`config.mk`:
```
export PLATFORM = ihp-sg13g2
export DESIGN_NAME = calc_job_dispatcher
export DESIGN_NICKNAME = d
export VERILOG_FILES = /design/src/rtl/calc_job_dispatcher.sv
export SDC_FILE = /design/constraint.sdc
export NUM_CORES = 1
export LEC_CHECK = 0
export BUFFER_PORTS_ARGS = -buffer_cell sg13g2_buf_1
export CORE_ASPECT_RATIO = 0.7
export CORE_MARGIN = 20
export CORE_UTILIZATION = 51
export CTS_CLUSTER_SIZE = 6
export DETAILED_ROUTE_END_ITERATION = 10
export GPL_ROUTABILITY_DRIVEN = 0
export PLACE_DENSITY = 0.78
export SYNTH_ARGS = -nofsm -noshare
export SYNTH_HDL_FRONTEND = slang
export SYNTH_SLANG_ARGS = --single-unit
```
`constraint.sdc`:
```
create_clock -name clk_i -period 1.1 [get_ports clk_i]
set_input_delay 0.11 -clock clk_i [delete_from_list [all_inputs] [get_ports clk_i]]
set_output_delay 0.11 -clock clk_i [all_outputs]
set_load 0.02 [all_outputs]
```
`src/rtl/calc_job_dispatcher.sv`:
```
// Operand FIFO plus start/busy sequencer feeding the square-plus-cube-root unit.
// Results come back out on a valid/ready port, strictly in submission order.
module calc_job_dispatcher #(
    parameter int DEPTH = 4,
    parameter int A_W   = 8,
    parameter int B_W   = 8,
    parameter int R_W   = 16
) (
    input  logic                   clk_i,
    input  logic                   rst_i,
    input  logic                   in_valid_i,
    output logic                   in_ready_o,
    input  logic [A_W-1:0]         in_a_i,
    input  logic [B_W-1:0]         in_b_i,
    output logic                   start_o,
    output logic [A_W-1:0]         a_bo,
    output logic [B_W-1:0]         b_bo,
    input  logic                   busy_i,
    input  logic [R_W-1:0]         result_i,
    output logic                   out_valid_o,
    input  logic                   out_ready_i,
    output logic [R_W-1:0]         out_result_o,
    output logic [$clog2(DEPTH):0] count_o
);

    localparam int PTR_W = $clog2(DEPTH);
    localparam int CNT_W = PTR_W + 1;

    typedef enum logic [1:0] {IDLE, ISSUE, WAIT_BUSY, WAIT_DONE} state_t;

    state_t             state, state_next;
    logic [PTR_W-1:0]   wr_ptr, rd_ptr;
    logic [A_W+B_W-1:0] mem [DEPTH];
    logic [1:0]         wait_cnt;
    logic               push, pop, capture, out_free;

    assign in_ready_o = (count_o != CNT_W'(DEPTH));
    assign push       = in_valid_i && in_ready_o;
    // The output slot counts as free in the cycle its handshake completes.
    assign out_free   = !out_valid_o || out_ready_i;
    assign start_o    = (state == ISSUE);

    // NOTE: every signal gets a default before the case so no latch is inferred.
    always_comb begin
        state_next = state;
        pop        = 1'b0;
        capture    = 1'b0;
        case (state)
            IDLE: begin
                if (count_o != '0 && !busy_i && out_free) begin
                    pop        = 1'b1;
                    state_next = ISSUE;
                end
            end
            ISSUE:     state_next = WAIT_BUSY;
            WAIT_BUSY: begin
                if (busy_i)                state_next = WAIT_DONE;
                else if (wait_cnt == 2'd3) state_next = ISSUE;
            end
            WAIT_DONE: begin
                if (!busy_i) begin
                    capture    = 1'b1;
                    state_next = IDLE;
                end
            end
            default:   state_next = IDLE;
        endcase
    end

    // NOTE: storage is not reset; pointers and count alone define which entries are live.
    always_ff @(posedge clk_i) begin
        if (push) mem[wr_ptr] <= {in_a_i, in_b_i};
    end

    always_ff @(posedge clk_i or negedge rst_i) begin
        if (!rst_i) begin
            state        <= IDLE;
            wr_ptr       <= '0;
            rd_ptr       <= '0;
            count_o      <= '0;
            wait_cnt     <= '0;
            a_bo         <= '0;
            b_bo         <= '0;
            out_valid_o  <= 1'b0;
            out_result_o <= '0;
        end else begin
            state <= state_next;
            if (push) wr_ptr <= wr_ptr + PTR_W'(1);
            if (pop) begin
                rd_ptr       <= rd_ptr + PTR_W'(1);
                {a_bo, b_bo} <= mem[rd_ptr];
            end
            case ({push, pop})
                2'b10:   count_o <= count_o + CNT_W'(1);
                2'b01:   count_o <= count_o - CNT_W'(1);
                default: count_o <= count_o;
            endcase
            // Watchdog: counts idle cycles after a start the unit failed to pick up.
            if (state != WAIT_BUSY)  wait_cnt <= '0;
            else if (!busy_i)        wait_cnt <= wait_cnt + 2'd1;
            if (capture) begin
                out_valid_o  <= 1'b1;
                out_result_o <= result_i;
            end else if (out_valid_o && out_ready_i) begin
                out_valid_o  <= 1'b0;
            end
        end
    end

endmodule

```
==> impl_metrics.env, run 1 <==
export IMPL_worstSetupEndpointType="flip-flop"
export IMPL_status="finished with violations"
export IMPL_wirelength_mm=14.20
export IMPL_post_drt_via_cell_ratio=5.575
export IMPL_tritoncts="built"
export IMPL_rsz0062_at_grt="false"
export IMPL_fin_ws_ns=0.04541
export IMPL_ys_types=30
export IMPL_fin_hold_ws_ns=0.01693
export IMPL_worstPathMaxFanout=5
export IMPL_p_sw_share_pct=21.83
export IMPL_wl_metal2_mm=7.276
export IMPL_synth_flop_cell="dfrbpq_1"
export IMPL_final_util_pct=68.96
export IMPL_port_buffers=74
export IMPL_die_area_um2=28420
export IMPL_worstSetupEndpoint="count_o[2]$_DFFE_PN0P_"
export IMPL_pwr_share_comb_pct=26.3
export IMPL_reg2reg_depth=5
export IMPL_switching_power_mw=3.612
export IMPL_wl_per_cell_um=28.75
export IMPL_grt_pass1_vias=3099
export IMPL_antenna_cells=0
export IMPL_dpl_worst_slack_ns=-0.005908
export IMPL_vdd_drop_max_mv=11.97
export IMPL_fin_crit_sh_pct=95.87
export IMPL_final_nets=519
export IMPL_grt_pass1_wl_mm=21.70
export IMPL_wl_metal3_mm=6.873
export IMPL_dp_final_hpwl_mm=10.40
export IMPL_p_seq_share_pct=53.1
export IMPL_ys_ff_latch=108
export IMPL_syn_inst=287
export IMPL_finClkSkew_ns=0.01434
export IMPL_reg2reg_from="out_valid_o$_DFFE_PN0P_"
export IMPL_synth_area_um2=8368
export IMPL_die_w_um=193.1
export IMPL_vias=2754
export IMPL_cp_start_kind="flip-flop"
export IMPL_clk_pin_slew_ns=0.03
export IMPL_worstSetupPathType="flip-flop to flip-flop"
export IMPL_yosysTopAreaCell="dfrbpq_1"
export IMPL_cts_root_buf="buf_8"
export IMPL_worstPathArrival_ns=1.19
export IMPL_wl_metal4_um=53
export IMPL_drtAntennaViolNets=0
export IMPL_htreeDepth=4
export IMPL_worst_pin_slew_ns=0.2272
export IMPL_tap_cells=0
export IMPL_crit_start="out_valid_o$_DFFE_PN0P_"
export IMPL_antenna_found_initial=0
export IMPL_syn2layout_area_growth_pct=28.38
export IMPL_clkLatencyLatePin_ns=0.30
export IMPL_cap_violations=0
export IMPL_grt_overflow=0
export IMPL_finalHoldViolations=0
export IMPL_numClockSinks=108
export IMPL_clkPwrFrac_pct=20.6
export IMPL_critPathRequiredTime_ns=1.24
export IMPL_fin_crit_ns=1.055
export IMPL_synth_seq_area_share_pct=63.23
export IMPL_coreArea_um2=15580
export IMPL_fp_dieH_um=147.2
export IMPL_drcViolationCount=0
export IMPL_max_freq_mhz=948.2
export IMPL_gr_usage_all_layers_pct=6.906
export IMPL_drive_above_1_share_pct=11.13
export IMPL_synth_area_leaders="dfrbpq_1, mux2_1, mux4_1, mux2_2, xnor2_1"
export IMPL_drv_fanout=1
export IMPL_drt_iter0_drc=125
export IMPL_r2r_end="count_o[2]$_DFFE_PN0P_"
export IMPL_hp_class="input port to flip-flop"
export IMPL_violations="fanout limit"
export IMPL_post_synth_top_count_cell="dfrbpq_1"
export IMPL_filler_cell_count=641
export IMPL_synth_top_cells_by_count="dfrbpq_1, mux2_1, mux4_1"
export IMPL_reg2reg_slack_ns=0.05
export IMPL_maxSlewViolCount=0
export IMPL_power_density_nw_per_um2=1540
export IMPL_dr_pass1_iters=4
export IMPL_grt_max_degree=17
export IMPL_synth_avg_cell_area_um2=29.16
export IMPL_cts_buffers=17
export IMPL_cts_buffer_depth=2
export IMPL_ios=75
export IMPL_intPower_mw=12.94
export IMPL_yosys_area_top_type_share_pct=63.23
export IMPL_slew_headroom_pct=90.94
export IMPL_p_leak_nw=394.5
export IMPL_setup_viol=0
export IMPL_ys_warn_count=1
export IMPL_initial_core_util_pct=53.72
export IMPL_rows=27
power by group through the flow:
stage	registers [mW]	logic [mW]	clock network (mW)
6_report	8.79	4.35	3.40
5_1_grt	8.97	4.67	3.60
4_1_cts	8.81	4.38	3.46
3_5_place_dp	8.84	4.30	0
3_3_place_gp	8.78	4.22	0
2_1_floorplan	8.97	2.85	0
through the flow:
stage                     instance area [um^2]  TNS (ns)  power, mW  instances
after global placement                    9676         0      13.00        450
after CTS                                10710         0      16.66        492
after global routing                     10740         0      17.25        494
after detailed placement                  9676  -0.02536      13.15        450
final                                    10740         0      16.55        494
after floorplan                           8836   -0.1930      11.81        350
timing repair:
item,4_1_cts,5_1_grt
setup buffers,1,2
hold buffers,10,0
endpoints found under the setup margin,17,30
hold endpoints to repair,10,0
pin swaps,0,1
gates resized for setup,3,4
metal layers:
| layer | up-vias | global-route usage, % | part of all wire [%] |
|---|---|---|---|
| Metal5 | - | 0 | 0 |
| Metal4 | 0 | 0 | 0.37 |
| Metal3 | 18 | 12.02 | 48 |
| Metal2 | 1243 | 15.99 | 51 |
| Metal1 | 1493 | - | - |
cells in the final DEF, fill, tap and decap left out, types with 3 or more instances in the layout:
cell / Yosys / layout
tiehi: 1 / 64
nor2_1: 4 / 3
dfrbpq_2: 0 / 3
mux2_2: 7 / 7
buf_4: 2 / 4
buf_16: 0 / 16
mux4_1: 16 / 16
buf_2: 6 / 7
xnor2_1: 4 / 4
nor2b_1: 4 / 3
dlygate4sd3_1: 0 / 10
nand2_1: 5 / 4
mux2_1: 91 / 91
buf_1: 4 / 107
inv_1: 3 / 7
buf_8: 2 / 10
o21ai_1: 3 / 3
dfrbpq_1: 108 / 105
a21oi_1: 4 / 3
kinds of logic (layout without fill, tap and decap cells):
logic type	count (synthesis)	count (layout)	share of synthesized area [%]
mux	114	114	28.69
buf+inv	18	162	2.320
xor+xnor	6	6	1.041
compound gates	9	9	1.106
other cells	1	64	0.08673
flops	108	108	63.23
simple gates	31	31	3.534
worst min path at each step:
stage	from	endpoint	slack (ns)	cells past startpoint
2_1_floorplan	rst_i	a_bo[0]$_DFFE_PN0P_	0.21	0
3_3_place_gp	result_i[2]	out_result_o[2]$_DFFE_PN0P_	0.30	2
3_5_place_dp	result_i[4]	out_result_o[4]$_DFFE_PN0P_	0.30	2
4_1_cts	result_i[5]	out_result_o[5]$_DFFE_PN0P_	0.0003	2
5_1_grt	in_b_i[5]	mem[3][5]$_DFFE_PP_	0.01	2
6_report	result_i[5]	out_result_o[5]$_DFFE_PN0P_	0.02	2
sequential cells by signal, indices dropped and copies added (netlist names):
| register | cells |
|---|---|
| a_bo | 8 |
| state | 2 |
| rd_ptr | 2 |
| wait_cnt | 2 |
| count_o | 3 |
| out_result_o | 16 |
| wr_ptr | 2 |
| mem | 64 |
| out_valid_o | 1 |
| b_bo | 8 |
worst max-delay path, stage by stage, from the launching register on:
cell      delay (ns)
dfrbpq_1        0.18
nor2b_1         0.15
buf_1           0.12
or3_1           0.15
o21ai_1         0.10
a221oi_1        0.20
layout make-up:
cell class                      instances  area (um^2)  share of cell area [%]
Clock inverter                          4        21.77                  0.2027
Clock buffer                           27        821.9                   7.651
Inverter                                4        34.47                  0.3209
Timing Repair Buffer                  127         1201                   11.18
Multi-Input combinational cell        160         2903                   27.02
Tie cell                               64        464.5                   4.324
Sequential cell                       108         5296                   49.30
Note: power is estimated with default switching activity, not from simulation.
==> run 2: changes to the inputs <==
Settings changed: RECOVER_POWER set to 25.
==> impl_metrics.env, run 2 (same netlist as run 1, synthesis figures left out) <==
export IMPL_status="finished with violations"
export IMPL_violations="fanout limit"
export IMPL_cpPeakStageDelay_ns=0.20
export IMPL_grt_pass1_vias=3099
export IMPL_whs_path_depth=2
export IMPL_drtAntennaViolNets=0
export IMPL_htreeDepth=4
export IMPL_initial_core_util_pct=53.72
export IMPL_worstSetupEndpointType="flip-flop"
export IMPL_final_common_cell="buf_1"
export IMPL_tap_cells=0
export IMPL_fin_crit_sh_pct=95.88
export IMPL_ios=75
export IMPL_cp_start_kind="flip-flop"
export IMPL_clkLatencyLatePin_ns=0.30
export IMPL_cpMaxStageDelayCell="a221oi_1"
export IMPL_worstPathMaxFanout=5
export IMPL_max_freq_mhz=948.2
export IMPL_finalHoldViolations=0
export IMPL_setup_viol=0
export IMPL_port_buffers=74
export IMPL_cap_violations=0
export IMPL_fin_ws_ns=0.04535
export IMPL_maxSlewViolCount=0
export IMPL_final_nets=519
export IMPL_tritoncts="built"
export IMPL_wl_metal4_um=53
export IMPL_clk_pin_slew_ns=0.03
export IMPL_grt_max_degree=17
export IMPL_cts_buffers=17
export IMPL_cpLargestDelayFamily="compound AO/OA/AOI/OAI gates"
export IMPL_fin_crit_ns=1.055
export IMPL_largest_register_ffs=64
export IMPL_gr_usage_all_layers_pct=6.906
export IMPL_worstSetupPathType="flip-flop to flip-flop"
export IMPL_wl_per_cell_um=28.75
export IMPL_drive_above_1_share_pct=10.53
export IMPL_drt_iter0_drc=124
export IMPL_min_from="result_i[5]"
export IMPL_worstPathArrival_ns=1.19
export IMPL_vias=2754
export IMPL_antenna_found_initial=0
export IMPL_wirelength_mm=14.20
export IMPL_slew_headroom_pct=89.33
export IMPL_wl_metal3_mm=6.868
export IMPL_reg2reg_depth=5
export IMPL_dpl_worst_slack_ns=-0.005908
export IMPL_fp_dieH_um=147.2
export IMPL_numClockSinks=108
export IMPL_hp_class="input port to flip-flop"
export IMPL_worst_pin_slew_ns=0.2675
export IMPL_critPathRequiredTime_ns=1.24
export IMPL_layout_common_cells="buf_1, dfrbpq_1, mux2_1, tiehi"
export IMPL_post_drt_via_cell_ratio=5.575
export IMPL_path_cells="nor2b_1 -> buf_1 -> or3_1 -> o21ai_1 -> a221oi_1"
export IMPL_rows=27
export IMPL_grt_overflow=0
export IMPL_largest_register="mem"
export IMPL_wl_metal2_mm=7.280
export IMPL_r2r_end="count_o[2]$_DFFE_PN0P_"
export IMPL_rsz0062_at_grt="false"
export IMPL_filler_cell_count=646
export IMPL_reg2reg_slack_ns=0.05
export IMPL_reg2reg_from="out_valid_o$_DFFE_PN0P_"
export IMPL_reg_top3="mem (64), out_result_o (16)"
export IMPL_die_area_um2=28420
export IMPL_dp_final_hpwl_mm=10.40
export IMPL_antenna_cells=0
export IMPL_crit_buf_inv=1
export IMPL_vdd_drop_max_mv=11.95
export IMPL_cts_buffer_depth=2
export IMPL_p_leak_nw=394.9
export IMPL_die_w_um=193.1
export IMPL_finalPower_mw=16.54
export IMPL_grt_pass1_wl_mm=21.70
export IMPL_coreArea_um2=15580
export IMPL_finClkSkew_ns=0.01434
export IMPL_syn2layout_area_growth_pct=27.97
export IMPL_dr_pass1_iters=4
export IMPL_hold_end="out_result_o[5]$_DFFE_PN0P_"
export IMPL_drcViolationCount=0
export IMPL_drv_fanout=1
export IMPL_power_density_nw_per_um2=1545
export IMPL_cts_root_buf="buf_8"
## run 2: worst max-delay path by stage
stage                            start                endpoint  cells after the start
6_report       out_valid_o$_DFFE_PN0P_  count_o[2]$_DFFE_PN0P_                      5
3_3_place_gp    count_o[0]$_DFFE_PN0P_    mem[1][10]$_DFFE_PP_                      5
3_5_place_dp    count_o[0]$_DFFE_PN0P_     mem[1][9]$_DFFE_PP_                      5
5_1_grt         count_o[0]$_DFFE_PN0P_     mem[1][1]$_DFFE_PP_                      6
2_1_floorplan   count_o[0]$_DFFE_PN0P_     mem[0][0]$_DFFE_PP_                      5
4_1_cts         count_o[0]$_DFFE_PN0P_    mem[2][10]$_DFFE_PP_                      5
## run 2: timing repair
item	4_1_cts	5_1_grt
setup endpoints to repair	17	30
setup buffers	1	2
hold endpoints to repair	10	0
hold buffers	10	0
gates resized for setup	3	4
pin swaps	0	1
## run 2: report_power, final
| group | internal [mW] | switching [mW] |
|---|---|---|
| registers | 8.04 | 0.749 |
| clock network | 2.29 | 1.12 |
| logic | 2.60 | 1.75 |
## run 2: cell type report
type | count | area, um^2 | share of cell area, %
clock buffer | 27 | 821.9 | 7.675
multi-input combinational | 160 | 2903 | 27.11
inverter | 4 | 34.47 | 0.3219
timing repair buffer | 127 | 1167 | 10.89
sequential | 108 | 5296 | 49.46
tie | 64 | 464.5 | 4.338
clock inverter | 4 | 21.77 | 0.2033
## run 2: worst register-to-register path, stage by stage (launching register included)
cell	delay [ns]
dfrbpq_1	0.18
nor2b_1	0.15
buf_1	0.12
or3_1	0.15
o21ai_1	0.10
a221oi_1	0.20
## run 2: per-stage QoR
| stage | cells | utilization [%] | instance area [um^2] | TNS [ns] | hold WS (ns) |
|---|---|---|---|---|---|
| 3_5_place_dp | 450 | 62.11 | 9676 | -0.02536 | 0.3029 |
| 3_3_place_gp | 450 | 62.11 | 9676 | 0 | 0.3025 |
| 6_report | 494 | 68.74 | 10710 | 0 | 0.01687 |
| 4_1_cts | 492 | 68.73 | 10710 | 0 | 0.0002748 |
| 2_1_floorplan | 350 | - | 8836 | -0.1930 | 0.2070 |
| 5_1_grt | 494 | 68.74 | 10710 | 0 | 0.009914 |
## run 2: per-layer routing
metal,vias up,part of all wire [%],GRT usage [%]
Metal1,1493,-,-
Metal2,1243,51,15.99
Metal3,18,48,12.02
Metal4,0,0.37,0
Metal5,-,0,0
==> run 3: changes to the inputs <==
Settings changed: ABC_AREA set to 1, PLACE_DENSITY 0.78 to 0.77.
==> impl_metrics.env, run 3 <==
export IMPL_fp_dieH_um=151.9
export IMPL_yosys_area_top_type_share_pct=58.04
export IMPL_muxShareOfSynthArea_pct=6.369
export IMPL_post_synth_top_count_cell="o21ai_1"
export IMPL_violations="fanout limit"
export IMPL_cts_root_buf="buf_8"
export IMPL_synth_comb_area_leader="compound AO/OA/AOI/OAI gates"
export IMPL_synth_compound_gate_area_share_pct=13.77
export IMPL_r2r_end="mem[3][0]$_DFFE_PP_"
export IMPL_yosysTopAreaCell="dfrbpq_1"
export IMPL_grt_max_degree=17
export IMPL_min_from="result_i[11]"
export IMPL_finalHoldViolations=0
export IMPL_drv_fanout=1
export IMPL_clkLatencyLatePin_ns=0.30
export IMPL_layout_common_cells="o21ai_1, dfrbpq_1, buf_1, tiehi, nand2_2"
export IMPL_worstSetupEndpointType="flip-flop"
export IMPL_max_freq_mhz=967.8
export IMPL_clkPwrFrac_pct=19.9
export IMPL_drt_iter0_drc=196
export IMPL_switching_power_mw=4.444
export IMPL_whs_path_depth=2
export IMPL_cap_violations=0
export IMPL_htreeDepth=4
export IMPL_hp_class="input port to flip-flop"
export IMPL_initial_core_util_pct=54.04
export IMPL_cts_buffer_depth=2
export IMPL_numClockSinks=108
export IMPL_ys_ff_latch=108
export IMPL_busiest_layer="Metal2"
export IMPL_die_area_um2=30340
export IMPL_ios=75
export IMPL_intPower_mw=12.09
export IMPL_p_leak_nw=439.9
export IMPL_synth_area_um2=9116
export IMPL_dp_final_hpwl_mm=12.42
export IMPL_syn2layout_area_growth_pct=23.53
export IMPL_grt_overflow=0
export IMPL_synth_area_leaders="dfrbpq_1, o21ai_1, nand2_2, mux2_1, buf_8"
export IMPL_post_drt_via_cell_ratio=5.454
export IMPL_setup_tns_final_ns=0
export IMPL_vdd_drop_max_mv=15.21
export IMPL_grt_pass1_wl_mm=26.04
export IMPL_final_common_cell="o21ai_1"
export IMPL_reg2reg_slack_ns=0.07
export IMPL_worstPathArrival_ns=1.20
export IMPL_worstPathMaxFanout=7
export IMPL_coreArea_um2=16870
export IMPL_fin_crit_sh_pct=93.93
export IMPL_ys_warn_count=1
export IMPL_use_metal3_pct=11.65
export IMPL_ys_types=25
export IMPL_worst_pin_slew_ns=0.2432
export IMPL_pwr_share_comb_pct=27.8
export IMPL_status="finished with violations"
export IMPL_fin_crit_ns=1.033
export IMPL_synth_top_cells_by_count="o21ai_1, dfrbpq_1, nand2_2"
export IMPL_finClkSkew_ns=0.008694
export IMPL_die_w_um=199.8
export IMPL_rows=28
export IMPL_final_util_pct=66.76
export IMPL_syn_inst=475
export IMPL_maxSlewViolCount=0
export IMPL_dr_pass1_iters=4
export IMPL_wirelength_mm=16.67
export IMPL_slew_headroom_pct=90.30
export IMPL_cp_start_kind="flip-flop"
export IMPL_reg2reg_from="count_o[0]$_DFFE_PN0P_"
export IMPL_drtAntennaViolNets=0
export IMPL_synth_xor_area_share_pct=0.7962
export IMPL_synth_avg_cell_area_um2=19.19
export IMPL_antenna_cells=0
export IMPL_p_sw_share_pct=26.88
export IMPL_drive_above_1_share_pct=16.47
export IMPL_worstSetupPathType="flip-flop to flip-flop"
export IMPL_wl_per_cell_um=24.51
export IMPL_reg2reg_depth=8
export IMPL_synthSimpleGateAreaFrac_pct=11.84
export IMPL_globalRoutemetal4Util_pct=0
export IMPL_gr_usage_all_layers_pct=7.517
export IMPL_tap_cells=0
export IMPL_clk_pin_slew_ns=0.03
export IMPL_synth_flop_cell="dfrbpq_1"
export IMPL_synth_seq_area_share_pct=58.04
export IMPL_grt_util_metal2_pct=19.17
export IMPL_tritoncts="built"
export IMPL_critPathRequiredTime_ns=1.27
export IMPL_antenna_found_initial=0
export IMPL_largest_register_ffs=64
export IMPL_cts_buffers=17
export IMPL_largest_register="mem"
export IMPL_vias=3709
export IMPL_reg_top3="mem (64), out_result_o (16)"
export IMPL_hold_end="out_result_o[11]$_DFFE_PN0P_"
export IMPL_port_buffers=74
export IMPL_final_nets=715
export IMPL_setup_viol=0
export IMPL_grt_pass1_vias=3890
export IMPL_drcViolationCount=0
export IMPL_p_seq_share_pct=52.2
export IMPL_power_density_nw_per_um2=1469
==> run 3: changes by cell type after synthesis, sizes merged, moves of 4 or more <==
cell   previous run  this run
nor2              4        24
buf              14        30
nand2             6        77
nand3             0         9
a21oi             4        21
o21ai             3       116
mux2             98        32
nor2b             4         0
inv               4        46
mux4             16         0
==> run 3: how the worst max path moves through the flow <==
stage	endpoint	slack, ns	cells after the start	start
6_report	mem[3][0]$_DFFE_PP_	0.07	8	count_o[0]$_DFFE_PN0P_
5_1_grt	mem[3][0]$_DFFE_PP_	-0.002	8	count_o[0]$_DFFE_PN0P_
4_1_cts	mem[3][13]$_DFFE_PP_	0.01	8	count_o[1]$_DFFE_PN0P_
3_5_place_dp	b_bo[7]$_DFFE_PN0P_	0.02	6	count_o[1]$_DFFE_PN0P_
3_3_place_gp	b_bo[6]$_DFFE_PN0P_	0.08	6	count_o[1]$_DFFE_PN0P_
2_1_floorplan	mem[1][10]$_DFFE_PP_	0.07	8	count_o[0]$_DFFE_PN0P_
==> run 3: layout make-up <==
type	instances	area, um^2
repair buffers	151	1486
flip-flops and latches	108	5293
clock buffers	17	749.3
multi-input cells	290	2988
clock inverters	4	21.77
fillers	758	5607
inverters	46	257.6
tie cells	64	464.5
==> run 3: metal layers <==
| metal | vias to the layer above | wire length, um |
|---|---|---|
| Metal5 | - | 0 |
| Metal4 | 0 | 402 |
| Metal3 | 59 | 6913 |
| Metal2 | 1652 | 9351 |
| Metal1 | 1998 | - |
==> run 3: what timing repair did <==
item | CTS | global route
setup endpoints to repair | 4 | 67
hold buffers | 9 | 3
setup buffers | 2 | 7
cloned | 0 | 0
pin swaps | 0 | 3
endpoints found under the hold margin | 9 | 3
resized for setup | 2 | 10
==> run 3: cell families (layout without fill, tap and decap cells) <==
family,Yosys count,count (layout)
other,1,64
and+or+nand+nor,115,115
AOI/OAI and AO/OA,138,138
DFF,108,108
muxes,32,32
xor gates and xnor gates,5,5
buffers and inverters,76,218
==> run 3: power groups by stage <==
stage	Clock, mW	Combinational [mW]	Sequential (mW)
CTS	3.33	4.52	8.65
floorplan	0	2.96	8.85
detailed placement	0	4.44	8.68
finish	3.29	4.60	8.64
global route	3.49	5.10	8.77
global placement	0	4.28	8.62
==> run 3: critical path, stage by stage (launching register included) <==
cell and delay, ns:
dfrbpq_1 0.19, nor2_2 0.06, nand2_2 0.04, nand2_2 0.06, inv_4 0.05, nand3_1 0.16
buf_4 0.14, buf_2 0.10, o21ai_1 0.10
==> run 3: through the flow <==
stage	area (um^2)	hold slack (ns)	total power, mW	setup WS, ns	std cells
6_report	11260	0.01905	16.54	0.06674	680
3_3_place_gp	10180	0.2729	12.90	0.08484	638
3_5_place_dp	10180	0.2805	13.12	0.02110	638
4_1_cts	11120	0.0001008	16.50	0.01088	670
5_1_grt	11260	0.001231	17.36	-0.002382	680
2_1_floorplan	9573	0.2070	11.81	0.07143	538
